<file path="config.mk">
export PLATFORM = ihp-sg13g2
export DESIGN_NAME = exc_controller
export DESIGN_NICKNAME = d
export VERILOG_FILES = /design/src/rtl/exc_pkg.sv /design/src/rtl/exc_wdog.sv /design/src/rtl/exc_controller.sv
export SDC_FILE = /design/constraint.sdc
export NUM_CORES = 1
export LEC_CHECK = 0
export BUFFER_PORTS_ARGS = -buffer_cell sg13g2_buf_2
export CORE_AREA = 25 25 88 91
export DETAILED_ROUTE_END_ITERATION = 7
export DIE_AREA = 0 0 113 116
export GPL_TIMING_DRIVEN = 0
export PLACE_DENSITY = 0.55
export SLEW_MARGIN = 20
export SYNTH_ARGS = -nofsm -noshare
export SYNTH_HDL_FRONTEND = slang
export SYNTH_SLANG_ARGS = --single-unit
</file>
<file path="constraint.sdc">
create_clock -name clk -period 1.2 [get_ports clk]
set_input_delay 0.12 -clock clk [delete_from_list [all_inputs] [get_ports clk]]
set_output_delay 0.12 -clock clk [all_outputs]
set_load 0.005 [all_outputs]
</file>
<file path="src/rtl/exc_pkg.sv">
// Shared types and constants for the exception controller.
// States, cause codes and the watchdog limit.
package exc_pkg;

  typedef enum logic [1:0] {
    S_IDLE,
    S_RAISE,
    S_HANDLER,
    S_FAULT
  } state_e;

  localparam logic [3:0] EST_NONE  = 4'b0000;
  localparam logic [3:0] EST_IRQ   = 4'b0001;
  localparam logic [3:0] EST_INSTR = 4'b0010;
  localparam logic [3:0] EST_FATAL = 4'b1111;

  localparam logic [3:0] WDOG_MAX = 4'hF;

endpackage

</file>
<file path="src/rtl/exc_wdog.sv">
// Acknowledge watchdog for the RAISE phase.
// Counts unacknowledged cycles; expired at WDOG_MAX.
module exc_wdog
  import exc_pkg::*;
(
  input  logic clk,
  input  logic reset,
  input  logic clear,
  input  logic enable,
  output logic expired
);

  logic [3:0] cnt_q;
  logic [3:0] cnt_d;

  // Next count: clear wins over increment
  always_comb begin
    cnt_d = cnt_q;
    if (clear) begin
      cnt_d = 4'h0;
    end else if (enable) begin
      cnt_d = cnt_q + 4'h1;
    end
  end

  // Count register
  always_ff @(posedge clk) begin
    if (reset) begin
      cnt_q <= 4'h0;
    end else begin
      cnt_q <= cnt_d;
    end
  end

  assign expired = (cnt_q == WDOG_MAX);

endmodule

</file>
<file path="src/rtl/exc_controller.sv">
// Exception controller: IRQ / invalid-opcode entry,
// handler tracking, ERET return and fatal halt.
module exc_controller
  import exc_pkg::*;
(
  input  logic       clk,
  input  logic       reset,
  input  logic       ExtIRQ,
  input  logic       NotAnInstr,
  input  logic       Eret,
  input  logic       ExcAck,
  output logic       Exc,
  output logic       ExtIAck,
  output logic       EPCWrite,
  output logic [3:0] EStatus,
  output logic       InHandler,
  output logic       Halt
);

  state_e     state_q, state_d;
  logic [3:0] estatus_q, estatus_d;
  logic       first_q, first_d;
  logic       wd_clear;
  logic       wd_enable;
  logic       wd_expired;

  exc_wdog u_wdog (
    .clk     (clk),
    .reset   (reset),
    .clear   (wd_clear),
    .enable  (wd_enable),
    .expired (wd_expired)
  );

  // Next state, cause code and watchdog control
  always_comb begin
    state_d   = state_q;
    estatus_d = estatus_q;
    first_d   = 1'b0;
    wd_clear  = 1'b0;
    wd_enable = 1'b0;
    case (state_q)
      S_IDLE: begin
        if (NotAnInstr) begin
          state_d   = S_RAISE;
          estatus_d = EST_INSTR;
          first_d   = 1'b1;
          wd_clear  = 1'b1;
        end else if (ExtIRQ) begin
          state_d   = S_RAISE;
          estatus_d = EST_IRQ;
          first_d   = 1'b1;
          wd_clear  = 1'b1;
        end
      end
      S_RAISE: begin
        if (ExcAck) begin
          state_d = S_HANDLER;
        end else if (wd_expired) begin
          state_d   = S_FAULT;
          estatus_d = EST_FATAL;
        end else begin
          wd_enable = 1'b1;
        end
      end
      S_HANDLER: begin
        if (Eret) begin
          state_d   = S_IDLE;
          estatus_d = EST_NONE;
        end else if (NotAnInstr) begin
          state_d   = S_FAULT;
          estatus_d = EST_FATAL;
        end
      end
      S_FAULT: begin
        state_d = S_FAULT;
      end
      default: begin
        state_d   = S_IDLE;
        estatus_d = EST_NONE;
      end
    endcase
  end

  // State and flag registers
  always_ff @(posedge clk) begin
    if (reset) begin
      state_q   <= S_IDLE;
      estatus_q <= EST_NONE;
      first_q   <= 1'b0;
    end else begin
      state_q   <= state_d;
      estatus_q <= estatus_d;
      first_q   <= first_d;
    end
  end

  assign Exc       = (state_q == S_RAISE);
  assign EPCWrite  = Exc && first_q;
  assign ExtIAck   = EPCWrite && (estatus_q == EST_IRQ);
  assign EStatus   = estatus_q;
  assign InHandler = (state_q == S_HANDLER);
  assign Halt      = (state_q == S_FAULT);

endmodule

</file>
==> results of run 1 <==
[cell usage after synthesis (2+ instances only)]
master    instances  share of area
nand4_1           3          0.032
nor2_1            6          0.043
nand3_1           2          0.018
o21ai_1           4          0.036
a21oi_1           3          0.027
and2_1            4          0.036
nor3_1            2          0.018
xor2_1            2          0.029
mux2_1            2          0.036
nor2b_1           6          0.053
inv_1             5          0.027
nand2b_1          2          0.018
dfrbpq_1         10           0.48
a221oi_1          3          0.043
[stage by stage]
step / hold WS (ns) / worst slack (ns) / TNS (ns)
detailed placement: 0.291 / -0.0173 / -0.0173
global placement: 0.285 / 0.171 / 0
finish: 0.124 / 0.129 / 0
CTS: 0.114 / 0.0244 / 0
floorplan: 0.173 / 0.275 / 0
global route: 0.125 / 0.0380 / 0
[worst max-delay path: stages (launching register included)]
cell and delay, ns:
dfrbpq_2 0.22, buf_16 0.08, buf_2 0.11, nor2b_2 0.11, and2_1 0.12, and2_1 0.08, buf_2 0.07
[repair_timing]
action,CTS,global route
pin swaps,1,0
setup buffers,2,0
setup endpoints to repair,2,4
gates resized for setup,1,2
[power by group through the flow]
stage               combinational, uW  sequential [uW]  clock, uW
floorplan                        93.0              508          0
global placement                  142              510          0
detailed placement                145              511          0
CTS                               151              503        128
global route                      168              505        140
finish                            149              505        118
[worst min-delay path by stage]
stage	start	end
6_report	reset	first_q$_SDFF_PP0_
5_1_grt	reset	first_q$_SDFF_PP0_
4_1_cts	reset	first_q$_SDFF_PP0_
3_5_place_dp	u_wdog.cnt_q[3]$_SDFFE_PP0P_	u_wdog.cnt_q[3]$_SDFFE_PP0P_
3_3_place_gp	u_wdog.cnt_q[3]$_SDFFE_PP0P_	u_wdog.cnt_q[3]$_SDFFE_PP0P_
2_1_floorplan	reset	first_q$_SDFF_PP0_
[placed cells by master (no fill, tap or decap)]
| cell type | count |
|---|---|
| xor2_1 | 2 |
| nor3_1 | 2 |
| nand2_2 | 1 |
| nor2b_1 | 5 |
| nor2b_2 | 1 |
| o21ai_1 | 4 |
| dfrbpq_2 | 1 |
| nand2b_1 | 2 |
| inv_1 | 5 |
| mux2_1 | 2 |
| nand4_1 | 3 |
| and2_1 | 4 |
| and4_1 | 1 |
| nor2_1 | 6 |
| a221oi_1 | 3 |
| a21o_1 | 1 |
| buf_2 | 18 |
| or2_1 | 1 |
| a21oi_1 | 3 |
| buf_16 | 1 |
| nand3_1 | 2 |
| buf_1 | 3 |
| tiehi | 10 |
| dfrbpq_1 | 9 |
[registers in the layout, summed over array words and instances (netlist names)]
| register | flops |
|---|---|
| u_wdog.cnt_q | 4 |
| EStatus | 3 |
| state_q | 2 |
| first_q | 1 |
[per-layer routing]
| layer | share of wire | global-route usage | vias to the layer above |
|---|---|---|---|
| Metal1 | - | - | 264 |
| Metal2 | 0.51 | 0.0524 | 195 |
| Metal3 | 0.48 | 0.0361 | 5 |
| Metal4 | 0.012 | 0 | 0 |
| Metal5 | 0 | 0 | - |
[kinds of logic after synthesis]
logic type | count (synthesis)
other | 1
AOI/OAI and AO/OA | 11
buffers and inverters | 7
DFF | 10
and+or+nand+nor | 28
muxes | 2
xor gates and xnor gates | 2
[final cells by class]
type,count,area (um2),area share
multi-input cells,43,445,0.351
plain buffers,2,52.6,0.0415
inverters,5,27.2,0.0215
flip-flops and latches,10,492,0.388
clock buffers,3,27.2,0.0215
tie cells,10,72.6,0.0573
repair buffers,17,151,0.119
==> results.yml, run 1 <==
cts:
  path_clk_slew_ns: 0.06
  cts_hold_buf: 0
  cts_num_sinks: 10
  cts_made_buffers: 3
  ctsHtreeMaxLevel: 1
  clkLatencyLatePin_ns: 0.16
  cts_tree: "done"
  clock_path_buffers: 2
  root_buffer: "buf_2"
logic_synthesis:
  ys_seq_elements: 10
  synth_xor_area_frac: 0.0285
  syn_inst: 61
  synthFlopType: "dfrbpq_1"
  synth_area_um2: 1020
  synth.mux.area_fraction: 0.0357
  synth_compound_area_frac: 0.118
  avgSynthCellArea_um2: 16.7
  synth_comb_area_leader: "simple AND/OR/NAND/NOR gates"
  synth_cell_types: 21
  yosys_warnings: 1
  synthSimpleGateAreaFrac: 0.251
  seq_area_frac_synth: 0.481
place:
  dp_hpwl_mm: 1.58
  place_area_um2: 1220
  dp.cells: 85
  globalplace.congestion: 0.494
  port-buffer-count: 14
final_layout:
  syn_to_final_growth_pct: 24.4
  fin_area_um2: 1270
  n_fill_cell: 286
  n_antenna_cell: 0
  finalNonFillerCells: 90
  drive_gt1_frac: 0.244
  post-route-util: 0.316
  layout.nets: 98
route:
  dr.pass1.iters: 4
  final_antenna_net_count: 0
  vias: 464
  wl_metal4_um: 23
  drt-initial-drc-count: 22
  wl_metal2_um: 982
  wl_metal3_um: 922
  drc: 0
  routedWlPerCell_um: 21.4
  totalWireLength_mm: 1.93
  viasPerCell: 5.16
power_and_ir_drop:
  power_frac_seq: 0.654
  power_frac_comb: 0.193
  ir_drop_v: 0.00250
  p_int_uw: 621
  power.share.clock: 0.153
  p_sw_frac: 0.195
  leakagePower_uw: 0.173
  p_per_area_nw_per_um2: 609
  switching_power_uw: 151
  power_uw: 772
grt:
  antenna_found_initial: 0
  grt_max_degree: 9
  grt-ovfl-total: 0
  grt_pass1_wl_mm: 2.97
  grt_pass1_vias: 493
  grt_usage: 0.0218
timing:
  period_needed_ns: 1.07
  drv_slew: 0
  drv_fanout: 0
  tightest_slew_ns: 0.212
  setup_viol: 0
  finalHoldViolations: 0
  finalClockSkew_ns: 0.00188
  maxSlewHeadroom: 0.915
  timing.fmax_mhz: 934
  finalCritPeriodShare: 0.892
  rsz0062_at_grt: "no"
die:
  std_cell_rows: 17
  die_h_um: 116
  die_area_um2: 13100
  core_um2: 4010
  taps: 0
  start_util: 0.254
  ios: 15
  die_w_um: 113
critical_path:
  worstSetupPathType: "reg2out"
  endpoint_kind: "primary output"
  critPathLaunch: "state_q[1]$_SDFFE_PP0P_"
  timing.rr.start: "state_q[1]$_SDFFE_PP0P_"
  reg2reg_to: "EStatus[1]$_SDFFE_PP0P_"
  crit_required_ns: 1.08
  worstPathMaxFanout: 8
  cp-endpoint: "ExtIAck"
  startpoint_type: "flip-flop"
  r2r_cells: 6
  critical_path_arrival_ns: 0.95
  rrSetupSlack_ns: 0.15
worst_hold_path:
  hold_class: "in2reg"
  holdPathStages: 2
run:
  maxCapViolCount: 0
status:
  status: "finished clean"
(Power assumes the default switching activity.)
==> run 2, diff against run 1 <==
--- a/config.mk
+++ b/config.mk
@@ -10,7 +10,7 @@
 export DETAILED_ROUTE_END_ITERATION = 7
 export DIE_AREA = 0 0 113 116
 export GPL_TIMING_DRIVEN = 0
-export PLACE_DENSITY = 0.55
+export PLACE_DENSITY = 0.57
 export SLEW_MARGIN = 20
 export SYNTH_ARGS = -nofsm -noshare
 export SYNTH_HDL_FRONTEND = slang
==> constraint.sdc (replaced) <==
create_clock -name clk -period 0.9 [get_ports clk]
set_input_delay 0.09 -clock clk [delete_from_list [all_inputs] [get_ports clk]]
set_output_delay 0.09 -clock clk [all_outputs]
set_load 0.005 [all_outputs]
==> run 2 against run 1 <==
Against the previous run:
- final area grew 9.5%
- die area did not move
- wire length is 4.5% higher
- critical path type is now reg2reg
- largest cell class unchanged
- largest power group unchanged
==> results.yml, run 2 (synthesized netlist as in run 1, its figures left out) <==
cts:
  cts_tree: "done"
  cts_num_sinks: 10
  path_clk_slew_ns: 0.06
  clkLatencyLatePin_ns: 0.16
  cts_made_buffers: 3
  cts_hold_buf: 0
  root_buffer: "buf_2"
  ctsHtreeMaxLevel: 1
  clock_path_buffers: 2
critical_path:
  crit_chain: "inv_1, nand4_1, o21ai_1, mux2_1"
  critPathLaunch: "state_q[0]$_SDFFE_PP0P_"
  startpoint_type: "flip-flop"
  crit_required_ns: 0.94
  r2r_cells: 4
  cp_slowest_cell: "dfrbpq_2"
  worstSetupPathType: "reg2reg"
  slowest_delay_ns: 0.21
  endpoint_kind: "flip-flop"
  timing.critical_path.buf_inv: 1
  rrSetupSlack_ns: 0.0003
  path_delay_family: "flip-flops"
  timing.rr.start: "state_q[0]$_SDFFE_PP0P_"
  worstPathMaxFanout: 6
  critical_path_arrival_ns: 0.94
  reg2reg_to: "EStatus[1]$_SDFFE_PP0P_"
worst_hold_path:
  holdPathStages: 2
  min_to: "first_q$_SDFF_PP0_"
  min_from: "reset"
  hold_class: "in2reg"
power_and_ir_drop:
  power_uw: 1060
  p_int_uw: 855
  p_per_area_nw_per_um2: 768
  ir_drop_v: 0.00510
  power.share.clock: 0.144
  power_frac_seq: 0.634
  p_sw_frac: 0.196
  power_frac_comb: 0.222
  switching_power_uw: 209
  leakagePower_uw: 0.169
place:
  place_area_um2: 1220
  globalplace.congestion: 0.504
  port-buffer-count: 14
  dp.cells: 85
  dp_hpwl_mm: 1.54
  dp_slack_ns: -0.272
final_layout:
  drive_gt1_frac: 0.307
  syn_to_final_growth_pct: 36.2
  seqCellArea_um2: 501
  layout.nets: 109
  finalNonFillerCells: 101
  largest_register_ffs: 4
  fin_area_um2: 1390
  multiInputGateArea_um2: 461
  final_cell_mix: "buf_2 (17), buf_1 (14), tiehi (10), dfrbpq_2 (6), inv_1 (5)"
  layout_commonest_cell: "buf_2"
  n_fill_cell: 275
  n_antenna_cell: 0
  top_register: "u_wdog.cnt_q"
die:
  ios: 15
  die_w_um: 113
  core_um2: 4010
  std_cell_rows: 17
  start_util: 0.254
  taps: 0
  die_h_um: 116
  die_area_um2: 13100
timing:
  period_needed_ns: 0.900
  maxSlewHeadroom: 0.934
  setup_viol: 0
  finalHoldViolations: 0
  finalCritPeriodShare: 1.00
  finalClockSkew_ns: 0.00200
  setup_tns_ns: 0
  timing.fmax_mhz: 1110
  tightest_slew_ns: 0.165
  drv_fanout: 0
  fin_ws_ns: 0.000278
  drv_slew: 0
  rsz0062_at_grt: "yes"
route:
  vias: 501
  viasPerCell: 4.96
  wl_metal2_um: 968
  wl_metal3_mm: 1.02
  totalWireLength_mm: 2.01
  drt-initial-drc-count: 38
  final_antenna_net_count: 0
  dr.pass1.iters: 4
  wl_metal4_um: 28
  routedWlPerCell_um: 19.9
  drc: 0
grt:
  grt-ovfl-total: 0
  grt_pass1_vias: 559
  grt_max_degree: 8
  grt_pass1_wl_mm: 3.23
  grt_usage: 0.0231
  antenna_found_initial: 0
run:
  maxCapViolCount: 0
status:
  status: "finished clean"
run 2: worst max-delay path by stage:
stage / endpoint / slack [ns] / cells after the start
floorplan: EStatus[1]$_SDFFE_PP0P_ / 0.003 / 5
global placement: EStatus[1]$_SDFFE_PP0P_ / -0.09 / 5
detailed placement: EStatus[1]$_SDFFE_PP0P_ / -0.27 / 6
CTS: EStatus[1]$_SDFFE_PP0P_ / -0.07 / 6
global route: ExtIAck / -0.05 / 5
finish: EStatus[1]$_SDFFE_PP0P_ / 0.0003 / 4
run 2: metal layers:
metal   part of all wire  vias to the layer above  track usage
Metal5                 0                        -            0
Metal4             0.014                        0            0
Metal3              0.50                        3       0.0398
Metal2              0.48                      211       0.0538
Metal1                 -                      287            -
run 2: repair_timing:
action / CTS / global route
cloned: 0 / 0
setup buffers: 8 / 6
resized for setup: 6 / 9
hold endpoints to repair: 0 / 0
pin swaps: 7 / 4
endpoints found under the setup margin: 14 / 14
run 2: worst reg2reg max path: stages (launching register included):
cell and delay, ns:
dfrbpq_2 0.21, inv_1 0.10, nand4_1 0.17, o21ai_1 0.11, mux2_1 0.20
run 2: power groups by stage:
stage | combinational [uW] | clock [uW] | sequential, uW
after floorplan | 124 | 0 | 677
after global placement | 189 | 0 | 681
after detailed placement | 192 | 0 | 681
after CTS | 250 | 165 | 672
after global routing | 266 | 187 | 676
final | 236 | 154 | 674
run 2: cell type report:
cell class	instances	share of cell area
timing repair buffer	28	0.177
inverter	5	0.0196
sequential	10	0.361
tie	10	0.0524
clock buffer	3	0.0196
buffer	2	0.0380
multi-input combinational	43	0.332
run 2: per-stage QoR:
stage | util | hold slack (ns)
after floorplan | - | 0.143
after global placement | 0.302 | 0.269
after detailed placement | 0.304 | 0.266
after CTS | 0.340 | 0.0908
after global routing | 0.346 | 0.0880
final | 0.346 | 0.100
==> run 3, diff against run 2 <==
--- a/config.mk
+++ b/config.mk
@@ -6,9 +6,9 @@
 export NUM_CORES = 1
 export LEC_CHECK = 0
 export BUFFER_PORTS_ARGS = -buffer_cell sg13g2_buf_2
-export CORE_AREA = 25 25 88 91
+export CORE_AREA = 30 30 93 96
 export DETAILED_ROUTE_END_ITERATION = 7
-export DIE_AREA = 0 0 113 116
+export DIE_AREA = 0 0 123 126
 export GPL_TIMING_DRIVEN = 0
 export PLACE_DENSITY = 0.57
 export SLEW_MARGIN = 20
==> run 3 against run 2 <==
Against the previous run:
- the flow now finishes with violations (negative setup slack)
- sequential power hardly changed
- total power is 0.67% higher
- register-to-register slack worse by 0.04 ns
- flip-flop and latch count stayed put
- non-clock buffer count is 2 lower
- hold slack worse by 0.0063 ns
- global-route usage is 0.38 points lower
- via count is 1.8% higher
==> results.yml, run 3 (synthesized netlist as in run 1, its figures left out) <==
critical_path:
  cp_slowest_cell: "dfrbpq_2"
  worstSetupPathType: "reg2reg"
  rrSetupSlack_ns: -0.04
  reg2reg_to: "EStatus[1]$_SDFFE_PP0P_"
  worstPathMaxFanout: 6
  timing.rr.start: "state_q[1]$_SDFFE_PP0P_"
  r2r_cells: 5
  critical_path_arrival_ns: 0.99
  crit_chain: "buf_16, nand2b_1, nand4_1, o21ai_1, mux2_1"
  crit_required_ns: 0.95
  endpoint_kind: "flip-flop"
  startpoint_type: "flip-flop"
  slowest_delay_ns: 0.22
worst_hold_path:
  min_to: "first_q$_SDFF_PP0_"
  min_from: "reset"
  hold_class: "in2reg"
  holdPathStages: 2
timing:
  finalCritPeriodShare: 1.04
  fin_ws_ns: -0.0389
  maxSlewHeadroom: 0.931
  finalHoldViolations: 0
  setup_viol: 2
  rsz0062_at_grt: "yes"
  finalClockSkew_ns: 0.00188
  drv_fanout: 0
  timing.fmax_mhz: 1070
  period_needed_ns: 0.939
  drv_slew: 0
  tightest_slew_ns: 0.173
final_layout:
  top_register: "u_wdog.cnt_q"
  final_cell_mix: "buf_2 (18), buf_1 (11), tiehi (10), dfrbpq_1 (7)"
  drive_gt1_frac: 0.283
  fin_area_um2: 1360
  largest_register_ffs: 4
  finalNonFillerCells: 99
  syn_to_final_growth_pct: 34.0
  layout_commonest_cell: "buf_2"
  post-route-util: 0.340
  n_antenna_cell: 0
  layout.nets: 107
route:
  drc: 0
  drt-initial-drc-count: 28
  totalWireLength_mm: 2.13
  routedWlPerCell_um: 21.5
  dr.pass1.iters: 4
  final_antenna_net_count: 0
  vias: 510
  viasPerCell: 5.15
cts:
  cts_made_buffers: 3
  cts_tree: "done"
  root_buffer: "buf_2"
  cts_num_sinks: 10
  ctsHtreeMaxLevel: 1
  clock_path_buffers: 2
  path_clk_slew_ns: 0.06
  clkLatencyLatePin_ns: 0.16
power_and_ir_drop:
  leakagePower_uw: 0.169
  ir_drop_v: 0.00532
  power_uw: 1070
  p_per_area_nw_per_um2: 785
status:
  status: "finished, violations left"
  violations: "negative setup slack"
place:
  dp.cells: 85
  globalplace.congestion: 0.503
  dp_hpwl_mm: 1.60
  port-buffer-count: 14
  dp_slack_ns: -0.261
  place_area_um2: 1220
grt:
  grt_pass1_wl_mm: 3.14
  antenna_found_initial: 0
  grt-ovfl-total: 0
  grt_pass1_vias: 506
  grt_max_degree: 8
  grt_usage: 0.0193
run:
  maxCapViolCount: 0
die:
  die_w_um: 123
  std_cell_rows: 17
  ios: 15
  core_um2: 4010
  taps: 0
  start_util: 0.254
  die_area_um2: 15500
  die_h_um: 126
## run 3: cell count changes in the layout (fill, tap and decap cells not counted)
| cell | change |
|---|---|
| buf_2 | +1 |
| nor2_2 | -1 |
| dfrbpq_2 | -3 |
| buf_1 | -3 |
| dfrbpq_1 | +3 |
| nor2_1 | +1 |
## run 3: worst max path at each step
stage,startpoint,end,cells past startpoint
final,state_q[1]$_SDFFE_PP0P_,EStatus[1]$_SDFFE_PP0P_,5
after global routing,state_q[1]$_SDFFE_PP0P_,EStatus[1]$_SDFFE_PP0P_,5
after CTS,state_q[1]$_SDFFE_PP0P_,ExtIAck,6
after detailed placement,state_q[1]$_SDFFE_PP0P_,EStatus[1]$_SDFFE_PP0P_,6
after global placement,state_q[1]$_SDFFE_PP0P_,EStatus[1]$_SDFFE_PP0P_,5
after floorplan,state_q[1]$_SDFFE_PP0P_,EStatus[1]$_SDFFE_PP0P_,5
## run 3: layout make-up
class	count	area, um2
repair buffers	26	232
inverters	5	27.2
fillers	281	2650
flip-flops and latches	10	495
tie cells	10	72.6
multi-input cells	43	457
clock buffers	3	27.2
plain buffers	2	52.6
## run 3: power by group
part | total, uW | switching (uW) | internal [uW]
sequential | 673 | 20.7 | 652
clock | 160 | 92.9 | 66.4
combinational | 239 | 102 | 136
total | 1070 | 216 | 855
## run 3: timing repair
action                     4_1_cts  5_1_grt
hold buffers                     0        0
resized for setup                8        4
setup buffers                   10        4
pin swaps                        6        3
setup endpoints to repair       13       13
## run 3: worst max-delay path, delay by kind of cell (launching register included)
kind	cells	cell delay [ns]
AO/OA/AOI/OAI	1	0.12
buffers and inverters	1	0.08
flip-flops	1	0.22
multiplexers	1	0.20
AND/OR/NAND/NOR	2	0.21
## run 3: through the flow
step,setup TNS (ns),hold slack (ns)
final,-0.0481,0.0940
after global routing,-0.301,0.0887
after CTS,-0.227,0.0887
after detailed placement,-1.43,0.266
after global placement,-0.217,0.268
after floorplan,0,0.143
## run 3: routing by layer
| layer | share of wire | wire length (um) | GRT usage | up-vias |
|---|---|---|---|---|
| Metal5 | 0 | 0 | 0 | - |
| Metal4 | 0.043 | 92 | 0 | 0 |
| Metal3 | 0.45 | 965 | 0.0315 | 12 |
| Metal2 | 0.50 | 1070 | 0.0478 | 216 |
| Metal1 | - | - | - | 282 |
